The PDK used here is IHP SG13G2 with a modified .lib file: the timing, capacitance and power values were changed, while the .lef, .gds and wire RC files are unchanged. All results below are for the modified .lib, and differ from what the original PDK gives.

## src/rtl/seg7_sequence_decoder.sv

```systemverilog
// Glitch-filtered active-low 7-segment reader: decodes hex digits and measures/locks the counter modulus.
// Optional watchdog on LOCKED under `SEG7_TIMEOUT_EN; accept latency STABLE_CYCLES+3 edges, no backpressure.
module seg7_sequence_decoder #(
  parameter int unsigned STABLE_CYCLES  = 4,
  parameter int unsigned TIMEOUT_CYCLES = 60_000_000
) (
  input  logic       clk_50m,
  input  logic       rst,
  input  logic [6:0] hex_in,
  output logic [3:0] digit,
  output logic       digit_valid,
  output logic       illegal,
  output logic       seq_err,
  output logic [4:0] modulus,
  output logic       mod_valid,
  output logic       stall
);

  localparam int unsigned    SW       = (STABLE_CYCLES > 2) ? $clog2(STABLE_CYCLES) : 1;
  localparam logic [SW-1:0]  STAB_MAX = SW'(STABLE_CYCLES - 1);
  localparam logic [6:0]     BLANK    = 7'h7F;

  typedef enum logic [1:0] {ALIGN = 2'd0, MEASURE = 2'd1, LOCKED = 2'd2} state_t;

  // Returns {legal, digit}; legal is 0 for any pattern outside the table.
  function automatic logic [4:0] decode(input logic [6:0] pat);
    logic [4:0] r;
    case (pat)
      7'b1000000: r = 5'h10;
      7'b1111001: r = 5'h11;
      7'b0100100: r = 5'h12;
      7'b0110000: r = 5'h13;
      7'b0011001: r = 5'h14;
      7'b0010010: r = 5'h15;
      7'b0000010: r = 5'h16;
      7'b1111000: r = 5'h17;
      7'b0000000: r = 5'h18;
      7'b0011000: r = 5'h19;
      7'b0001000: r = 5'h1A;
      7'b0000011: r = 5'h1B;
      7'b1000110: r = 5'h1C;
      7'b0100001: r = 5'h1D;
      7'b0000110: r = 5'h1E;
      7'b0001110: r = 5'h1F;
      default:    r = 5'h00;
    endcase
    return r;
  endfunction

  logic [6:0]    s1_q, s1_d, s2_q, s2_d, cand_q, cand_d, last_pat_q, last_pat_d;
  logic [SW-1:0] stab_q, stab_d;
  logic          armed_q, armed_d;
  state_t        state_q, state_d;
  logic [4:0]    step_q, step_d;
  logic [3:0]    digit_q, digit_d;
  logic [4:0]    modulus_q, modulus_d;
  logic          mod_valid_q, mod_valid_d;
  logic          digit_valid_q, digit_valid_d;
  logic          illegal_q, illegal_d;
  logic          seq_err_q, seq_err_d;
  logic          accept, lock_ok;
  logic [4:0]    dec, succ;

`ifdef SEG7_TIMEOUT_EN
  localparam int unsigned   WW     = $clog2(TIMEOUT_CYCLES);
  localparam logic [WW-1:0] WD_MAX = WW'(TIMEOUT_CYCLES - 1);
  logic [WW-1:0] wd_q, wd_d;
  logic          stall_q, stall_d;
`endif

  always_comb begin
    s1_d          = hex_in;
    s2_d          = s1_q;
    cand_d        = cand_q;
    stab_d        = stab_q;
    armed_d       = armed_q;
    last_pat_d    = last_pat_q;
    state_d       = state_q;
    step_d        = step_q;
    digit_d       = digit_q;
    modulus_d     = modulus_q;
    mod_valid_d   = mod_valid_q;
    digit_valid_d = 1'b0;
    illegal_d     = 1'b0;
    seq_err_d     = 1'b0;
    lock_ok       = 1'b0;
    dec           = decode(cand_q);
    succ          = {1'b0, digit_q} + 5'd1;

    // armed marks the first cycle at saturation, so a held pattern fires once.
    accept = (stab_q == STAB_MAX) && armed_q && (cand_q != last_pat_q);

    if (s2_q != cand_q) begin
      cand_d  = s2_q;
      stab_d  = '0;
      armed_d = 1'b1;
    end else if (stab_q != STAB_MAX) begin
      stab_d = stab_q + SW'(1);
    end else begin
      armed_d = 1'b0;
    end

    if (accept) begin
      last_pat_d = cand_q;
      if (cand_q != BLANK) begin
        if (!dec[4]) begin
          illegal_d   = 1'b1;
          mod_valid_d = 1'b0;
          state_d     = ALIGN;
        end else begin
          digit_d       = dec[3:0];
          digit_valid_d = 1'b1;
          case (state_q)
            ALIGN: begin
              if (dec[3:0] == 4'd0) begin
                state_d = MEASURE;
                step_d  = 5'd1;
              end
            end
            MEASURE: begin
              if ({1'b0, dec[3:0]} == succ) begin
                step_d = step_q + 5'd1;
              end else if (dec[3:0] == 4'd0) begin
                modulus_d   = step_q;
                mod_valid_d = 1'b1;
                step_d      = 5'd1;
                state_d     = LOCKED;
              end else begin
                seq_err_d = 1'b1;
                state_d   = ALIGN;
              end
            end
            LOCKED: begin
              lock_ok = (({1'b0, dec[3:0]} == succ) && (succ < modulus_q)) ||
                        ((dec[3:0] == 4'd0) && ({1'b0, digit_q} == modulus_q - 5'd1));
              if (!lock_ok) begin
                seq_err_d   = 1'b1;
                mod_valid_d = 1'b0;
                if (dec[3:0] == 4'd0) begin
                  state_d = MEASURE;
                  step_d  = 5'd1;
                end else begin
                  state_d = ALIGN;
                end
              end
            end
            default: state_d = ALIGN;
          endcase
        end
      end
    end

`ifdef SEG7_TIMEOUT_EN
    stall_d = 1'b0;
    wd_d    = wd_q;
    if (accept) begin
      wd_d = '0;
    end else if (state_q == LOCKED) begin
      if (wd_q == WD_MAX) begin
        stall_d     = 1'b1;
        mod_valid_d = 1'b0;
        state_d     = ALIGN;
        wd_d        = '0;
      end else begin
        wd_d = wd_q + WW'(1);
      end
    end else begin
      wd_d = '0;
    end
`endif
  end

  always_ff @(posedge clk_50m) begin
    if (rst) begin
      s1_q          <= BLANK;
      s2_q          <= BLANK;
      cand_q        <= BLANK;
      last_pat_q    <= BLANK;
      stab_q        <= '0;
      armed_q       <= 1'b0;
      state_q       <= ALIGN;
      step_q        <= 5'd0;
      digit_q       <= 4'd0;
      modulus_q     <= 5'd0;
      mod_valid_q   <= 1'b0;
      digit_valid_q <= 1'b0;
      illegal_q     <= 1'b0;
      seq_err_q     <= 1'b0;
`ifdef SEG7_TIMEOUT_EN
      wd_q          <= '0;
      stall_q       <= 1'b0;
`endif
    end else begin
      s1_q          <= s1_d;
      s2_q          <= s2_d;
      cand_q        <= cand_d;
      last_pat_q    <= last_pat_d;
      stab_q        <= stab_d;
      armed_q       <= armed_d;
      state_q       <= state_d;
      step_q        <= step_d;
      digit_q       <= digit_d;
      modulus_q     <= modulus_d;
      mod_valid_q   <= mod_valid_d;
      digit_valid_q <= digit_valid_d;
      illegal_q     <= illegal_d;
      seq_err_q     <= seq_err_d;
`ifdef SEG7_TIMEOUT_EN
      wd_q          <= wd_d;
      stall_q       <= stall_d;
`endif
    end
  end

  assign digit       = digit_q;
  assign digit_valid = digit_valid_q;
  assign illegal     = illegal_q;
  assign seq_err     = seq_err_q;
  assign modulus     = modulus_q;
  assign mod_valid   = mod_valid_q;
`ifdef SEG7_TIMEOUT_EN
  assign stall       = stall_q;
`else
  assign stall       = 1'b0;
`endif

endmodule
```

## config.mk

```make
export PLATFORM = ihp-sg13g2
export DESIGN_NAME = seg7_sequence_decoder
export DESIGN_NICKNAME = d
export VERILOG_FILES = /design/src/rtl/seg7_sequence_decoder.sv
export SDC_FILE = /design/constraint.sdc
export NUM_CORES = 1
export LEC_CHECK = 0
export BUFFER_PORTS_ARGS = -buffer_cell sg13g2_buf_1
export CORE_MARGIN = 24
export CORE_UTILIZATION = 25
export DETAILED_ROUTE_END_ITERATION = 10
export LIB_FILES = /design/modified/sg13g2_stdcell_typ_1p20V_25C.lib
export PLACE_DENSITY = 0.42
export SYNTH_ARGS = -nofsm -noshare
export SYNTH_HDL_FRONTEND = slang
export SYNTH_SLANG_ARGS = --single-unit
```

## constraint.sdc

```tcl
create_clock -name clk_50m -period 2.8 [get_ports clk_50m]
set_input_delay 0.56 -clock clk_50m [delete_from_list [all_inputs] [get_ports clk_50m]]
set_output_delay 0.56 -clock clk_50m [all_outputs]
set_load 0.05 [all_outputs]
```

## ihp-sg13g2_excerpts/config.mk

```make
# Some lines of ihp-sg13g2/config.mk
# The design's config.mk overrides what is set with ?=.
export DONT_USE_CELLS += \
sg13g2_lgcp_1 \
sg13g2_sighold \
sg13g2_slgcp_1 \
sg13g2_dfrbp_2
export MIN_ROUTING_LAYER    ?= Metal2
export MAX_ROUTING_LAYER    ?= Metal5
```

## ihp-sg13g2_excerpts/tech.lef

```lef
# Some lines of ihp-sg13g2/lef/sg13g2_tech.lef
LAYER Metal1
  TYPE ROUTING ;
  DIRECTION HORIZONTAL ;
  PITCH 0.42 ;
  WIDTH 0.16 ;
END Metal1
LAYER Metal2
  TYPE ROUTING ;
  DIRECTION VERTICAL ;
  PITCH 0.48 ;
  WIDTH 0.20 ;
END Metal2
LAYER Metal3
  TYPE ROUTING ;
  DIRECTION HORIZONTAL ;
  PITCH 0.42 ;
  WIDTH 0.20 ;
END Metal3
LAYER Metal4
  TYPE ROUTING ;
  DIRECTION VERTICAL ;
  PITCH 0.48 ;
  WIDTH 0.20 ;
END Metal4
LAYER Metal5
  TYPE ROUTING ;
  DIRECTION HORIZONTAL ;
  PITCH 0.42 ;
  WIDTH 0.20 ;
END Metal5
# Some lines of ihp-sg13g2/lef/sg13g2_stdcell.lef
SITE CoreSite
  CLASS CORE ;
  SIZE 0.48 BY 3.78 ;
END CoreSite
```

## ihp-sg13g2_excerpts/setRC.tcl

```tcl
# Some lines of ihp-sg13g2/setRC.tcl
# Resistance in kohm and capacitance in pF, per um of wire. Final timing uses extracted values instead.
set_layer_rc -layer Metal2 -resistance 2.53519E-03 -capacitance 1.69121E-04
set_layer_rc -layer Metal3 -resistance 1.54329E-03 -capacitance 1.82832E-04
set_layer_rc -layer Metal4 -resistance 6.31424E-04 -capacitance 1.66454E-04
set_layer_rc -layer Metal5 -resistance 6.84051E-04 -capacitance 8.57431E-05
set_wire_rc -signal -resistance 2.07259E-03 -capacitance 1.73072E-04
set_wire_rc -clock -resistance 2.48603E-03 -capacitance 1.44812E-04
```

## ihp-sg13g2_excerpts/modified/cells.lib

```liberty
/* modified .lib (not the original values) */
/* Excerpt of the modified library that the flow read. Cells: for some kinds of gate, the type with
   the most total area after synthesis of run 1. Some cells of the worst setup path after synthesis
   of run 1 are included. Delay tables are given for some arcs of that path, cut to the rows and
   columns near its slews and loads. Of an arc's conditions, only those that set its delay on the
   path are kept. The other tables are samples, cut to their first index points. Other cells,
   attributes and tables are omitted. */
/* /design/modified/sg13g2_stdcell_typ_1p20V_25C.lib (modified) */
library (sg13g2_stdcell_typ_1p20V_25C) {
  delay_model : table_lookup;
  capacitive_load_unit (1,pf);
  leakage_power_unit : "1pW";
  time_unit : "1ns";
  voltage_unit : "1V";
  nom_voltage : 1.2;
  power_lut_template (POWER_7x7ds1) {
    variable_1 : input_transition_time;
    variable_2 : total_output_net_capacitance;
  }
  lu_table_template (TIMING_DELAY_7x7ds1) {
    variable_1 : input_net_transition;
    variable_2 : total_output_net_capacitance;
  }
  power_lut_template (passive_POWER_7x1ds1) {
    variable_1 : input_transition_time;
  }
  cell (sg13g2_a21o_1) {
    area : 12.7008;
    pin (X) {
      direction : "output";
      function : "((A1*A2)+B1)";
      timing () {
        related_pin : "A2";
        timing_sense : positive_unate;
        timing_type : combinational;
        when : "!B1";
        cell_rise (TIMING_DELAY_7x7ds1) {
          index_1 ("0.174, 0.3294");
          index_2 ("0.001, 0.0234, 0.039");
          values ( \
            "0.176292, 0.265703, 0.320232", \
            "0.221675, 0.313529, 0.368051" \
          );
        }
      }
    }
    pin (A1) {
      direction : "input";
      capacitance : 0.00279911;
    }
    pin (A2) {
      direction : "input";
      capacitance : 0.00289156;
    }
    pin (B1) {
      direction : "input";
      capacitance : 0.00271058;
    }
  }
  cell (sg13g2_a21oi_1) {
    area : 9.072;
    cell_leakage_power : 80.1339;
    pin (Y) {
      direction : "output";
      function : "!((A1*A2)+B1)";
    }
    pin (A1) {
      direction : "input";
      capacitance : 0.00310434;
    }
    pin (A2) {
      direction : "input";
      capacitance : 0.00314097;
    }
    pin (B1) {
      direction : "input";
      capacitance : 0.00296464;
    }
  }
  cell (sg13g2_and2_1) {
    area : 9.072;
    cell_leakage_power : 86.6943;
    pin (X) {
      direction : "output";
      function : "(A*B)";
      timing () {
        related_pin : "A";
        timing_sense : positive_unate;
        timing_type : combinational;
        cell_rise (TIMING_DELAY_7x7ds1) {
          index_1 ("0.0186, 0.0966");
          index_2 ("0.001, 0.0234, 0.039");
          values ( \
            "0.0497231, 0.101311, 0.134089", \
            "0.0738654, 0.126184, 0.158904" \
          );
        }
      }
    }
    pin (A) {
      direction : "input";
      capacitance : 0.00254256;
    }
    pin (B) {
      direction : "input";
      capacitance : 0.00253612;
    }
  }
  cell (sg13g2_buf_16) {
    area : 45.36;
    pin (X) {
      direction : "output";
      function : "A";
      timing () {
        related_pin : "A";
        timing_sense : positive_unate;
        timing_type : combinational;
        cell_rise (TIMING_DELAY_7x7ds1) {
          index_1 ("0.0186, 0.0966");
          index_2 ("0.001, 0.3744, 0.624");
          values ( \
            "0.0744396, 0.172823, 0.231424", \
            "0.124501, 0.224472, 0.28295" \
          );
        }
      }
    }
    pin (A) {
      direction : "input";
      capacitance : 0.0187549;
    }
  }
  cell (sg13g2_buf_8) {
    area : 23.5872;
    cell_leakage_power : 387.906;
    pin (X) {
      direction : "output";
      function : "A";
    }
    pin (A) {
      direction : "input";
      capacitance : 0.00942236;
    }
  }
  cell (sg13g2_dfrbpq_1) {
    area : 48.9888;
    cell_leakage_power : 347.151;
    pin (Q) {
      direction : "output";
      function : "IQ";
      timing () {
        related_pin : "CLK";
        timing_sense : non_unate;
        timing_type : rising_edge;
        cell_rise (TIMING_DELAY_7x7ds1) {
          index_1 ("0.0186, 0.0966");
          index_2 ("0.001, 0.0234");
          values ( \
            "0.12036, 0.170598", \
            "0.14929, 0.199971" \
          );
        }
      }
    }
    pin (CLK) {
      direction : "input";
      capacitance : 0.00268659;
      internal_power () {
        rise_power (passive_POWER_7x1ds1) {
          index_1 ("0.0186, 0.0966");
          values ( \
            "0.0156865, 0.0151379" \
          );
        }
      }
    }
    pin (D) {
      direction : "input";
      capacitance : 0.00137703;
    }
    pin (RESET_B) {
      direction : "input";
      capacitance : 0.00493406;
    }
    ff (IQ,IQN) {
      clear : "RESET_B'";
      clocked_on : "CLK";
      next_state : "D";
    }
  }
  cell (sg13g2_inv_1) {
    area : 5.4432;
    cell_leakage_power : 29.6115;
    pin (Y) {
      direction : "output";
      function : "!(A)";
      timing () {
        related_pin : "A";
        timing_sense : negative_unate;
        timing_type : combinational;
        cell_rise (TIMING_DELAY_7x7ds1) {
          index_1 ("0.0186, 0.0966, 0.174");
          index_2 ("0.001, 0.0234, 0.039");
          values ( \
            "0.0248833, 0.102725, 0.155046", \
            "0.0481984, 0.154129, 0.208534", \
            "0.0598458, 0.194846, 0.255597" \
          );
        }
      }
    }
    pin (A) {
      direction : "input";
      capacitance : 0.00346961;
    }
  }
  cell (sg13g2_mux2_1) {
    area : 18.144;
    cell_leakage_power : 194.608;
    pin (X) {
      direction : "output";
      function : "(!S*A0)+(S*A1)";
      timing () {
        related_pin : "A0";
        timing_sense : positive_unate;
        timing_type : combinational;
        cell_rise (TIMING_DELAY_7x7ds1) {
          index_1 ("0.0186, 0.0966");
          index_2 ("0.001, 0.0234, 0.039");
          values ( \
            "0.0614324, 0.116346, 0.150862", \
            "0.0890472, 0.144219, 0.178811" \
          );
        }
      }
    }
    pin (A0) {
      direction : "input";
      capacitance : 0.0040596;
    }
    pin (A1) {
      direction : "input";
      capacitance : 0.00421153;
    }
    pin (S) {
      direction : "input";
      capacitance : 0.00737345;
    }
  }
  cell (sg13g2_nand2_1) {
    area : 7.2576;
    cell_leakage_power : 36.5605;
    pin (Y) {
      direction : "output";
      function : "!(A*B)";
    }
    pin (A) {
      direction : "input";
      capacitance : 0.00291479;
    }
    pin (B) {
      direction : "input";
      capacitance : 0.0030079;
    }
  }
  cell (sg13g2_nand3_1) {
    area : 9.072;
    pin (Y) {
      direction : "output";
      function : "!(A*B*C)";
      timing () {
        related_pin : "B";
        timing_sense : negative_unate;
        timing_type : combinational;
        cell_rise (TIMING_DELAY_7x7ds1) {
          index_1 ("0.0186, 0.0966");
          index_2 ("0.001, 0.0234");
          values ( \
            "0.0271742, 0.0856477", \
            "0.0524832, 0.125509" \
          );
        }
      }
    }
    pin (A) {
      direction : "input";
      capacitance : 0.00290857;
    }
    pin (B) {
      direction : "input";
      capacitance : 0.00303958;
    }
    pin (C) {
      direction : "input";
      capacitance : 0.00300896;
    }
  }
  cell (sg13g2_nor2_1) {
    area : 7.2576;
    cell_leakage_power : 53.071;
    pin (Y) {
      direction : "output";
      function : "!(A+B)";
      timing () {
        related_pin : "A";
        timing_sense : negative_unate;
        timing_type : combinational;
        cell_fall (TIMING_DELAY_7x7ds1) {
          index_1 ("0.0186, 0.0966, 0.174");
          index_2 ("0.001, 0.0234");
          values ( \
            "0.0231352, 0.0705267", \
            "0.0473218, 0.113387", \
            "0.0611919, 0.145953" \
          );
        }
      }
      internal_power () {
        related_pin : "B";
        rise_power (POWER_7x7ds1) {
          index_1 ("0.0186, 0.0966, 0.174");
          index_2 ("0.001, 0.0234");
          values ( \
            "0.00334937, 0.00397583", \
            "0.00322429, 0.00359603", \
            "0.00345534, 0.00356287" \
          );
        }
      }
    }
    pin (A) {
      direction : "input";
      capacitance : 0.00361841;
    }
    pin (B) {
      direction : "input";
      capacitance : 0.00347368;
    }
  }
  cell (sg13g2_o21ai_1) {
    area : 9.072;
    cell_leakage_power : 67.1192;
    pin (Y) {
      direction : "output";
      function : "!((A1+A2)*B1)";
      timing () {
        related_pin : "A1";
        timing_sense : negative_unate;
        timing_type : combinational;
        cell_fall (TIMING_DELAY_7x7ds1) {
          index_1 ("0.0966, 0.174, 0.3294, 0.6408");
          index_2 ("0.001, 0.0234");
          values ( \
            "0.0776049, 0.187148", \
            "0.0952792, 0.218676", \
            "0.118158, 0.269822", \
            "0.145848, 0.348165" \
          );
        }
      }
    }
    pin (A1) {
      direction : "input";
      capacitance : 0.00360756;
    }
    pin (A2) {
      direction : "input";
      capacitance : 0.00357444;
    }
    pin (B1) {
      direction : "input";
      capacitance : 0.0034343;
    }
  }
  cell (sg13g2_or2_1) {
    area : 9.072;
    cell_leakage_power : 67.788;
    pin (X) {
      direction : "output";
      function : "(A+B)";
      timing () {
        related_pin : "A";
        timing_sense : positive_unate;
        timing_type : combinational;
        cell_fall (TIMING_DELAY_7x7ds1) {
          index_1 ("0.0966, 0.174");
          index_2 ("0.001, 0.0234, 0.039");
          values ( \
            "0.131855, 0.202563, 0.241507", \
            "0.154003, 0.226528, 0.265772" \
          );
        }
      }
      internal_power () {
        related_pin : "B";
        rise_power (POWER_7x7ds1) {
          index_1 ("0.0186, 0.0966");
          index_2 ("0.001, 0.0234, 0.039");
          values ( \
            "0.0110593, 0.0119212, 0.0119126", \
            "0.0104998, 0.0111717, 0.0112923" \
          );
        }
      }
    }
    pin (A) {
      direction : "input";
      capacitance : 0.00345625;
    }
    pin (B) {
      direction : "input";
      capacitance : 0.00321597;
    }
  }
  cell (sg13g2_tiehi) {
    area : 7.2576;
    cell_leakage_power : 40.6463;
    pin (L_HI) {
      direction : "output";
      function : "1";
    }
  }
  cell (sg13g2_xor2_1) {
    area : 14.5152;
    cell_leakage_power : 123.827;
    pin (X) {
      direction : "output";
      function : "(A^B)";
      timing () {
        related_pin : "A";
        timing_sense : non_unate;
        timing_type : combinational;
        cell_rise (TIMING_DELAY_7x7ds1) {
          index_1 ("0.0186, 0.0966");
          index_2 ("0.001, 0.0234, 0.039");
          values ( \
            "0.0698842, 0.226894, 0.334429", \
            "0.103934, 0.266283, 0.374168" \
          );
        }
      }
    }
    pin (A) {
      direction : "input";
      capacitance : 0.00746885;
    }
    pin (B) {
      direction : "input";
      capacitance : 0.00667629;
    }
  }
}
```

# results with the modified .lib
Word level (Yosys, flattened, before mapping)
Cells that the tools add are included.

cells by class
  $add $sub $neg = 4
  order comparisons = 1
  equality and inequality tests = 31
  mux-type cells = 25
  bitwise operators = 4
  reductions and logical operators = 17

operator list
  operator               number
  $pmux W5 S16           1
  $eq A7 B7 Y1 const B   4
  $eq A7 B5 Y1 const B   3
  $eq A7 B6 Y1 const B   3
  $mux W5                3
  $pmux W5 S3            1
  $eq A7 B2 Y1 const B   2
  $eq A7 B4 Y1 const B   2
  $ne A7 B7 Y1           2
  $mux W1                12
  $ne A3 B3 Y1 const B   4
  $reduce_and A6 Y1      2
  $eq A4 B5 Y1           2
  $mux W2                5
  $reduce_and A5 Y1      2
  $eq A7 B3 Y1 const B   1
  $logic_not A7 Y1       1
  $ne A7 B7 Y1 const B   1
  $ne A2 B2 Y1 const B   3
  $pmux W2 S3            1
  $add A4 B1 Y5 const B  1
  $add A5 B1 Y5 const B  1
  $lt A5 B5 Y1           1
  $sub A5 B1 Y5 const B  1
  15 further kinds       23

word-level totals
  bits in registers = 51
  bits of input ports = 9
  output and inout bits = 14
  logic and storage cells = 96

Depth between registers and ports, before layout
Gate-level depths: netlist of run 1.

  depth after elaboration = 8
  depth in mapped cells = 12

Worst setup path after synthesis of run 1
Ideal clock, no wire load.

  path kind = reg-to-reg
  from = register cand_q[3]
  to = register step_q[4]
  library setup time = 91 ps
  arrival = 1707 ps
  setup slack = 1002 ps
  cell stages (with the launch flop) = 11
  buffers on the path = 2
  path through = dfrbpq_1 > buf_16 > buf_16 > nor2_1 > a221oi_1 > a21o_1 > nand4_1 > a221oi_1 > o21ai_1 > or2_1 > nand3_1

between the ends
  longest elaborated chain between the ends = 7
  elaborated cells between the ends (all ways) = 31

RTL lines
  what                                              line      text
  start, declared                                   50        logic [6:0] s1_q, s1_d, s2_q, s2_d, cand_q, cand_d, last_pat_q, last_pat_d;
  start signal, assigned                            196       cand_q <= cand_d;
  $eq A7 B4 Y1, or another cell as far along        28        case (pat)
  $pmux W5 S16                                      28
  $eq A4 B5 Y1 or $logic_not A4 Y1 (tied branches)  n/a
  $logic_and A1 B1 Y1, on equally long branches     134, 135
  $logic_or A1 B1 Y1                                134       lock_ok = (({1'b0, dec[3:0]} == succ) && (succ < modulus_q)) ||
  $ne A2 B2 Y1 (no source line)                     n/a
  $reduce_and A5 Y1 (no source line)                n/a
  end signal, assigned                              201       step_q <= step_d;
  end, declared                                     54        logic [4:0] step_q, step_d;

Parallel ways exist; a longest one is shown, timed or not. The select of a mux whose other input is x is not followed.
A chain may end at the register's enable or synchronous reset.

Worst setup path after layout of run 1
  from = register cand_q[0]
  to = register step_q[4]

The elaborated chain is that of the path after synthesis.

The excerpt's cells in the synthesized netlist of run 1
instances and area
  library cell                   number  area (µm²)
  dfrbpq_1                       51      2498.4
  or2_1                          29      263.1
  nor2_1                         25      181.4
  mux2_1                         9       163.3
  nand2_1                        22      159.7
  xor2_1                         11      159.7
  nand3_1                        17      154.2
  o21ai_1                        16      145.2
  buf_8                          6       141.5
  a21oi_1                        13      117.9
  and2_1                         13      117.9
  inv_1                          18      98.0
  buf_16                         2       90.7
  a21o_1                         5       63.5
  tiehi                          1       7.3
  types not in the excerpt (23)  122     1347.9
  total                          360     5709.7

Slew, load and delay along the worst setup path after synthesis of run 1
Ideal clock, no wire load.

start of the path
  path kind = reg-to-reg
  launch clock arrival = 0.0000 ns

arcs
  library cell  arc       edges         input slew (ns)  output load (pF)  arc delay (ns)  output arrival (ns)
  dfrbpq_1      CLK -> Q  rise -> rise  0.0000           0.0191            0.1539          0.1539
  buf_16        A -> X    rise -> rise  0.0666           0.0436            0.1166          0.2705
  buf_16        A -> X    rise -> rise  0.0358           0.0406            0.0960          0.3664
  nor2_1        A -> Y    rise -> fall  0.0330           0.0060            0.0390          0.4055
  a221oi_1      A1 -> Y   fall -> rise  0.0361           0.0150            0.2957          0.7011
  a21o_1        A2 -> X   rise -> rise  0.3143           0.0032            0.2261          0.9272
  nand4_1       D -> Y    rise -> fall  0.0451           0.0055            0.1177          1.0449
  a221oi_1      A2 -> Y   fall -> rise  0.0998           0.0110            0.2971          1.3420
  o21ai_1       A1 -> Y   rise -> fall  0.2553           0.0135            0.1845          1.5265
  or2_1         A -> X    fall -> fall  0.1306           0.0029            0.1478          1.6742
  nand3_1       B -> Y    fall -> rise  0.0318           0.0014            0.0325          1.7067

end of the path
  arrival = 1.7067 ns
  data required time = 2.7086 ns
  setup slack = 1.0019 ns

# results with the modified .lib
==> flow_metrics.py, run 1 <==
metrics = {
    "outcome": {
        "outcome": "finished, final reports clean",
    },
    "setup_path": {
        "r2r_start": "cand_q[0]",
        "crit_path_start_kind": "flop",
        "rr_endpoint": "step_q[4]",
        "end_kind": "flop",
        "worstPathArrival_ns": 2.49,
        "rrSetupSlack_ns": 0.47,
        "worst_ep_required_time_ns": 2.96,
        "critPathMaxFanout": 6,
        "crit_type": "flop to flop",
        "r2r_cells": 10,
    },
    "flow_run": {
        "drv_cap": 0,
    },
    "sta": {
        "slew_viol_final": 0,
        "grt_setup_unrepaired": "no",
        "period_needed_ns": 2.33,
        "fin_skew_ns": 0.00343,
        "timing.slew.headroom_pct": 83.6,
        "worst_pin_slew_ns": 0.410,
        "drv_fanout": 0,
        "setup_viol": 0,
        "tns_ns": 0,
        "report.final.hold_viol_count": 0,
        "fin_crit_sh_pct": 83.1,
        "max_clock_freq_mhz": 430,
    },
    "global_route": {
        "antenna_found_initial": 0,
        "grt_max_degree": 9,
        "overflow": 0,
        "grt_pass1_wl_um": 17000,
        "track_usage_pct": 3.75,
        "grt_pass1_vias": 2714,
    },
    "clock_tree": {
        "cts_root_buf": "buf_8",
        "cts_sinks": 51,
        "cts.reportedPaths.clkPinSlew_ns": 0.04,
        "numCtsBuffers": 9,
        "post_cts_resized": 0,
        "cts_htree_levels": 3,
        "cts_buffer_depth": 2,
        "cts_hold_buf": 0,
        "cts_tree": "built",
        "postCtsSetupRepairBufs": 0,
        "clk_latency_ns": 0.26,
    },
    "hold_path": {
        "whs_endpoint": "s2_q[0]",
        "holdCritPathClass": "flop to flop",
        "min_path_cells": 1,
        "hp-start": "s1_q[0]",
    },
    "floorplanning": {
        "die_area_um2": 39700,
        "die_x_um": 199,
        "start_util_pct": 25.7,
        "core-area_um2": 22200,
        "die_h_um": 199,
        "num_rows": 39,
        "nWellTaps": 0,
        "io_pins": 23,
    },
    "drt": {
        "wl_per_cell_um": 22.7,
        "drc": 0,
        "initialDrtViolationCount": 120,
        "routed_via_density": 5.75,
        "drt_pass1_iterations": 4,
        "vias": 2614,
        "wl_um": 10300,
        "ant_nets": 0,
    },
    "logic_synthesis": {
        "yosysWarnings": 1,
        "synth.largest_area_cell": "dfrbpq_1",
        "synth_area_um2": 5710,
        "synth_most_common_cell": "dfrbpq_1",
        "synth-seq-cells": 51,
        "synth_cells": 360,
        "yosysSeqAreaShare_pct": 43.8,
        "ys_types": 38,
        "synth_top_area_share_pct": 43.8,
        "synth_ff_type": "dfrbpq_1",
        "synth_commonest_cells": "dfrbpq_1 (51), or2_1 (29), nor2_1 (25)",
        "syn_area_per_cell_um2": 15.9,
        "synth_area_leaders": "dfrbpq_1 (44%), or2_1 (4.6%), nor2_1 (3.2%)",
    },
    "placed_design": {
        "dpl.hpwl_um": 7980,
        "portBuffers": 21,
        "gp_congestion": 0.488,
        "dp_cells": 441,
    },
    "cells_and_area": {
        "final_nets": 461,
        "num-fill-cells": 1552,
        "drive_gt1_share_pct": 5.49,
        "diodes": 0,
        "syn_to_final_growth_pct": 11.7,
        "finalNonFillerCells": 455,
        "final_util_pct": 28.7,
    },
    "pwr": {
        "p_leak_nw": 697,
        "powerDensity_nw_per_um2": 340,
        "vdd_ir_drop_max_mv": 3.17,
    },
}
==> cells in the final DEF, fill, tap and decap left out, types with 2 or more instances in the layout <==
cell type / count
dfrbpq_1: 51
tiehi: 51
buf_1: 48
or2_1: 29
nor2_1: 25
nand2_1: 22
nor3_1: 20
inv_1: 18
nand3_1: 17
o21ai_1: 16
nand2b_1: 14
nand4_1: 14
and2_1: 13
a21oi_1: 13
xor2_1: 11
nor2b_1: 9
mux2_1: 9
buf_8: 9
xnor2_1: 8
nor4_1: 7
and3_1: 7
buf_2: 7
a22oi_1: 6
or4_1: 5
a21o_1: 5
a221oi_1: 4
nand3b_1: 3
and4_1: 3
nor4_2: 2
or3_2: 2
==> stage by stage <==
| stage | total power, mW | area [µm²] | hold WS [ns] | setup slack (ns) |
|---|---|---|---|---|
| finish | 2.17 | 6380 | 0.237 | 0.472 |
| global route | 2.23 | 6380 | 0.249 | 0.218 |
| CTS | 2.19 | 6380 | 0.239 | 0.472 |
| detailed placement | 1.44 | 6120 | 0.227 | 0.505 |
| global placement | 1.44 | 6120 | 0.225 | 0.504 |
| floorplan | 1.44 | 6070 | 0.223 | 1.00 |
==> critical path: stages, from the launching register on <==
cell,delay [ns]
dfrbpq_1,0.17
buf_1,0.20
or2_1,0.19
o21ai_1,0.08
a221oi_1,0.38
a21o_1,0.26
nand4_1,0.13
a221oi_1,0.36
o21ai_1,0.26
or2_1,0.17
nand3_1,0.04
==> final cells by class <==
type                       instances  area, µm²  share of cell area (%)
inverter                          18       98.0                    1.54
sequential                        51       2500                    39.2
timing repair buffer              50        367                    5.75
clock buffer                      14        258                    4.04
multi-input combinational        270       2780                    43.6
tie                               52        377                    5.92
==> routing by layer <==
| metal | GRT usage (%) | routed length [µm] | up-vias |
|---|---|---|---|
| Metal5 | 0 | 0 | - |
| Metal2 | 8.46 | 5040 | 1158 |
| Metal3 | 6.70 | 5130 | 35 |
| Metal4 | 0 | 152 | 0 |
| Metal1 | - | - | 1421 |
==> worst max-delay path by stage <==
stage                          from         to  slack (ns)
after floorplan           cand_q[3]  step_q[4]        1.00
after global placement    cand_q[3]  step_q[4]        0.50
after detailed placement  cand_q[5]  step_q[4]        0.51
after CTS                 cand_q[0]  step_q[4]        0.47
after global routing      cand_q[0]  step_q[4]        0.22
final                     cand_q[0]  step_q[4]        0.47
==> sequential cells by signal (all words and copies together), names as in the netlist, 2 cells and up <==
name	flops
s2_q	7
last_pat_q	7
s1_q	7
digit	4
modulus	5
step_q	5
stab_q	2
cand_q	7
state_q	2
==> cells by family (layout without fill, tap and decap cells) <==
logic type                after synthesis  in the layout  share of synthesized area (%)
AOI/OAI and AO/OA                      45             45                           8.13
xor gates and xnor gates               19             19                           4.83
buffers and inverters                  37             82                           7.28
DFF                                    51             51                           43.8
muxes                                   9              9                           2.86
other                                   2             52                          0.254
and+or+nand+nor                       197            197                           32.9
==> report_power, final <==
| group | switching (mW) | internal, mW |
|---|---|---|
| logic | 0.0328 | 0.0304 |
| clock network | 0.192 | 0.552 |
| registers | 0.00670 | 1.35 |
Note: power is estimated with default switching activity, not from simulation.
==> inputs of run 2 (changes only) <==
ABC_AREA = 1   (was default)
clock period = 2.3 ns   (was 2.8 ns; I/O delays follow)
# results with the modified .lib
==> flow_metrics.py, run 2 <==
metrics = {
    "outcome": {
        "outcome": "finished, final reports clean",
    },
    "logic_synthesis": {
        "synth_ff_type": "dfrbpq_1",
        "synth_cells": 380,
        "syn_area_per_cell_um2": 14.3,
        "yosysSeqAreaShare_pct": 46.1,
        "synth_area_um2": 5420,
        "synth-seq-cells": 51,
        "synth_area_leaders": "dfrbpq_1 (46%), nand2_1 (12%), nand3_1 (4.4%)",
        "synth_most_common_cell": "nand2_1",
        "synth_commonest_cells": "nand2_1 (88), dfrbpq_1 (51), nor2_1 (32)",
        "synth.largest_area_cell": "dfrbpq_1",
        "synth_top_area_share_pct": 46.1,
        "yosysWarnings": 1,
        "ys_types": 29,
    },
    "global_route": {
        "overflow": 0,
        "grt_pass1_vias": 2570,
        "use_metal2_pct": 8.93,
        "grt_pass1_wl_um": 15800,
        "globalRoutemetal4Util_pct": 0.0230,
        "antenna_found_initial": 0,
        "metal3_usage_pct": 5.73,
        "grt_max_degree": 9,
        "track_usage_pct": 3.58,
        "busiest_layer": "Metal2",
    },
    "drt": {
        "wl_per_cell_um": 20.5,
        "routed_via_density": 5.27,
        "ant_nets": 0,
        "initialDrtViolationCount": 86,
        "drt_pass1_iterations": 4,
        "wl_um": 9530,
        "vias": 2443,
        "drc": 0,
    },
    "pwr": {
        "clockPowerShare_pct": 34.3,
        "pwr-share-seq_pct": 63.3,
        "p_leak_nw": 656,
        "switchingPower_mw": 0.269,
        "power_frac_comb_pct": 2.5,
        "powerDensity_nw_per_um2": 427,
        "intPower_mw": 2.35,
        "vdd_ir_drop_max_mv": 14.8,
        "total_power_mw": 2.62,
        "sw_frac_of_total_pct": 10.3,
    },
    "placed_design": {
        "place_ws_ns": 0.480,
        "placed_area_um2": 5870,
        "dpl.hpwl_um": 7720,
        "gp_congestion": 0.498,
        "portBuffers": 21,
        "dp_cells": 450,
    },
    "flow_run": {
        "drv_cap": 0,
    },
    "clock_tree": {
        "cts_htree_levels": 3,
        "cts_root_buf": "buf_8",
        "post_cts_resized": 0,
        "clk_latency_ns": 0.26,
        "cts_tree": "built",
        "cts_buffer_depth": 2,
        "postCtsSetupRepairBufs": 0,
        "cts.reportedPaths.clkPinSlew_ns": 0.04,
        "cts_hold_buf": 0,
        "cts_sinks": 51,
        "numCtsBuffers": 9,
    },
    "setup_path": {
        "rr_endpoint": "modulus[1]",
        "critPathMaxFanout": 8,
        "crit_type": "flop to flop",
        "worstPathArrival_ns": 1.96,
        "r2r_cells": 15,
        "worst_ep_required_time_ns": 2.46,
        "crit_start": "cand_q[3]",
        "rrSetupSlack_ns": 0.49,
        "end_kind": "flop",
        "crit_path_start_kind": "flop",
        "crit_path_end": "modulus[1]",
        "r2r_start": "cand_q[3]",
    },
    "floorplanning": {
        "nWellTaps": 0,
        "start_util_pct": 25.7,
        "core-area_um2": 21100,
        "num_rows": 38,
        "io_pins": 23,
        "die_x_um": 195,
        "die_h_um": 195,
        "die_area_um2": 38100,
    },
    "sta": {
        "drv_fanout": 0,
        "report.final.hold_viol_count": 0,
        "grt_setup_unrepaired": "no",
        "tns_ns": 0,
        "fin_crit_sh_pct": 78.5,
        "setup_ws_ns": 0.494,
        "period_needed_ns": 1.81,
        "worst_pin_slew_ns": 0.350,
        "slew_viol_final": 0,
        "fin_skew_ns": 0.00529,
        "timing.slew.headroom_pct": 86.1,
        "max_clock_freq_mhz": 554,
        "setup_viol": 0,
    },
    "hold_path": {
        "holdCritPathClass": "flop to flop",
    },
    "cells_and_area": {
        "drive_gt1_share_pct": 11.4,
        "syn_to_final_growth_pct": 13.0,
        "diodes": 0,
        "final_nets": 470,
        "num-fill-cells": 1474,
        "finalNonFillerCells": 464,
        "mostFrequentLayoutCell": "nand2_1",
        "final_cell_mix": "nand2_1 (88), dfrbpq_1 (51), tiehi (51)",
        "final_area_um2": 6130,
    },
}
==> run 2: cell types whose count changed in the layout (fill, tap and decap cells not counted), moves of 7 or more <==
cell      delta
nand2_1     +66
or2_1       -29
buf_1       -20
nand2_2     +18
nor3_1      -13
nand2b_1    +10
mux2_1       -9
nand3_1      +9
nor2_1       +7
==> run 2: kinds of logic (layout without fill, tap and decap cells) <==
group	after synthesis	count (layout)	share of synthesized area [%]
buffers and inverters	40	74	5.72
xor gates and xnor gates	15	15	4.02
AOI/OAI and AO/OA	32	32	5.56
other	2	52	0.268
and+or+nand+nor	240	240	38.4
DFF	51	51	46.1
==> run 2: worst min path at each step <==
stage / start / to / slack (ns) / depth (start not counted)
after CTS: s1_q[2] / s2_q[2] / 0.21 / 1
after global routing: s1_q[5] / s2_q[5] / 0.22 / 1
after global placement: s1_q[1] / s2_q[1] / 0.20 / 1
after detailed placement: s1_q[3] / s2_q[3] / 0.20 / 1
final: s1_q[2] / s2_q[2] / 0.21 / 1
after floorplan: s1_q[0] / s2_q[0] / 0.20 / 1
==> run 2: final cells by class <==
cell class / instances / area, µm² / share of cell area, %
multi-input cells: 287 / 2600 / 42.4
flip-flops and latches: 51 / 2500 / 40.8
tie cells: 52 / 377 / 6.16
clock buffers: 14 / 258 / 4.20
repair buffers: 30 / 221 / 3.61
inverters: 30 / 174 / 2.84
==> run 2: metal layers <==
metal	wire length (µm)	up-vias	share of wire, %
Metal5	0	-	0
Metal4	196	0	2.1
Metal3	4200	50	44
Metal2	5130	1029	54
Metal1	-	1364	-
==> run 2: critical path, stage by stage, from the launching register on <==
cell	delay, ns
dfrbpq_1	0.22
inv_2	0.08
nand2_1	0.08
nor2_1	0.04
nand2_1	0.05
nand2_1	0.07
nor2_1	0.10
and2_1	0.10
nand2_2	0.05
nor2_1	0.07
nand2b_2	0.15
nor2_2	0.09
nand3_1	0.15
buf_1	0.24
o21ai_1	0.14
a21oi_1	0.06
==> run 2: power by group through the flow <==
stage,sequential (mW),clock [mW],combinational [mW]
4_1_cts,1.66,0.923,0.0651
6_report,1.66,0.897,0.0653
2_1_floorplan,1.67,0,0.0560
3_3_place_gp,1.68,0,0.0649
3_5_place_dp,1.68,0,0.0650
5_1_grt,1.66,0.957,0.0746
==> run 2: metrics by stage <==
stage,hold slack [ns],utilization [%]
2_1_floorplan,0.202,-
3_3_place_gp,0.203,27.8
3_5_place_dp,0.204,27.8
4_1_cts,0.212,29.0
5_1_grt,0.219,29.0
6_report,0.210,29.0
==> inputs of run 3 (changes only) <==
ABC_AREA = 0   (was 1)
PLACE_DENSITY = 0.43   (was 0.42)
clock period = 1.55 ns   (was 2.3 ns; I/O delays follow)
# results with the modified .lib
==> flow_metrics.py, run 3 (same netlist as run 1, synthesis figures left out) <==
metrics = {
    "outcome": {
        "outcome": "finished with violations",
        "violations": "setup timing",
    },
    "setup_path": {
        "worstPathArrival_ns": 2.11,
        "cp_common_cell": "a221oi_1",
        "end_kind": "flop",
        "critPathSlowestCell": "a221oi_1",
        "max_stage_delay_ns": 0.31,
        "cp_cell_sequence": "or2_1 > nor2_2 > a221oi_1 > a21o_1 > nand4_1 > a221oi_1 > buf_1 > o21ai_1 > and3_2 > mux2_1",
        "worst_ep_required_time_ns": 1.72,
        "crit_path_start_kind": "flop",
        "critPathMaxFanout": 7,
        "crit_type": "flop to flop",
    },
    "cells_and_area": {
        "final_util_pct": 33.5,
        "final_cell_mix": "buf_1 (116), tiehi (51), dfrbpq_1 (44)",
        "mostFrequentLayoutCell": "buf_1",
        "regArea_um2": 2510,
        "syn_to_final_growth_pct": 30.2,
        "num-fill-cells": 1513,
        "drive_gt1_share_pct": 13.9,
        "final_nets": 551,
        "diodes": 0,
        "final_area_um2": 7440,
        "finalNonFillerCells": 547,
        "multi_input_area_um2": 2880,
    },
    "clock_tree": {
        "cts_htree_levels": 3,
        "clk_latency_ns": 0.26,
        "cts_root_buf": "buf_8",
        "cts.reportedPaths.clkPinSlew_ns": 0.04,
        "cts_tree": "built",
        "cts_buffer_depth": 2,
        "cts_hold_buf": 0,
        "numCtsBuffers": 9,
        "cts_sinks": 51,
    },
    "drt": {
        "wl_per_cell_um": 21.0,
        "initialDrtViolationCount": 90,
        "drt_pass1_iterations": 4,
        "drc": 0,
        "wl_um": 11500,
        "vias": 2896,
        "ant_nets": 0,
        "routed_via_density": 5.29,
    },
    "sta": {
        "period_needed_ns": 1.94,
        "grt_setup_unrepaired": "yes",
        "setup_ws_ns": -0.390,
        "hold-worst-slack_ns": 0.227,
        "fin_crit_sh_pct": 125,
        "report.final.hold_viol_count": 0,
        "fin_skew_ns": 0.0103,
        "setup_viol": 19,
        "worst_pin_slew_ns": 0.306,
        "max_clock_freq_mhz": 515,
        "timing.slew.headroom_pct": 87.8,
        "drv_fanout": 0,
        "slew_viol_final": 0,
    },
    "floorplanning": {
        "start_util_pct": 25.7,
        "core-area_um2": 22200,
        "num_rows": 39,
        "die_x_um": 199,
        "die_area_um2": 39700,
        "io_pins": 23,
        "nWellTaps": 0,
        "die_h_um": 199,
    },
    "global_route": {
        "grt_max_degree": 9,
        "grt_pass1_wl_um": 18800,
        "overflow": 0,
        "antenna_found_initial": 0,
        "grt_pass1_vias": 3064,
        "track_usage_pct": 4.16,
    },
    "pwr": {
        "total_power_mw": 4.00,
        "powerDensity_nw_per_um2": 538,
        "p_leak_nw": 656,
        "vdd_ir_drop_max_mv": 9.96,
    },
    "flow_run": {
        "drv_cap": 0,
    },
    "placed_design": {
        "gp_congestion": 0.490,
        "dpl.hpwl_um": 8920,
        "portBuffers": 21,
        "dp_cells": 516,
        "placed_area_um2": 6760,
    },
    "hold_path": {
        "holdCritPathClass": "input pin to flop",
    },
}
==> run 3: worst paths after layout <==
kind | startpoint | to | slack [ns] | depth (start not counted)
worst max-delay path | cand_q[0] | state_q[0] | -0.39 | 10
worst max register to register | cand_q[0] | state_q[0] | -0.39 | 10
worst min-delay path | hex_in[6] | s1_q[6] | 0.23 | 2
worst min register to register | s1_q[1] | s2_q[1] | 0.24 | 1
==> run 3: repair_timing <==
item | CTS | global route
setup buffers | 15 | 4
setup endpoints to repair | 27 | 27
gates resized for setup | 32 | 14
pin swaps | 14 | 10
==> run 3: power by group <==
| group | switching (mW) | internal (mW) | total, mW |
|---|---|---|---|
| Sequential | 0.0122 | 2.45 | 2.46 |
| Clock | 0.357 | 1.03 | 1.38 |
| Combinational | 0.0672 | 0.0887 | 0.156 |
==> run 3: cell type report <==
cell class              instances  area share, %
clock buffers                  16           3.66
inverters                      18           1.34
multi-input cells             270           38.8
flip-flops and latches         51           33.8
tie cells                      52           5.08
repair buffers                140           17.4
==> run 3: routing by layer <==
layer   wire length, µm  track usage (%)  part of all wire [%]
Metal5                0                0                     0
Metal2             6110             10.0                    53
Metal3             5320             6.92                    46
Metal4               79                0                  0.69
==> run 3: through the flow <==
stage / TNS, ns / setup slack (ns)
final: -4.01 / -0.390
after global routing: -7.31 / -0.530
after CTS: -4.74 / -0.373
after detailed placement: -8.11 / -0.458
after global placement: -8.23 / -0.409
after floorplan: -1.88 / -0.214
==> run 3: worst max-delay path, delay by kind of cell (launching register included) <==
family	cells	cell delay (ns)
simple gates	4	0.45
buf+inv	1	0.19
compound gates	4	0.93
mux	1	0.11
flops	1	0.17
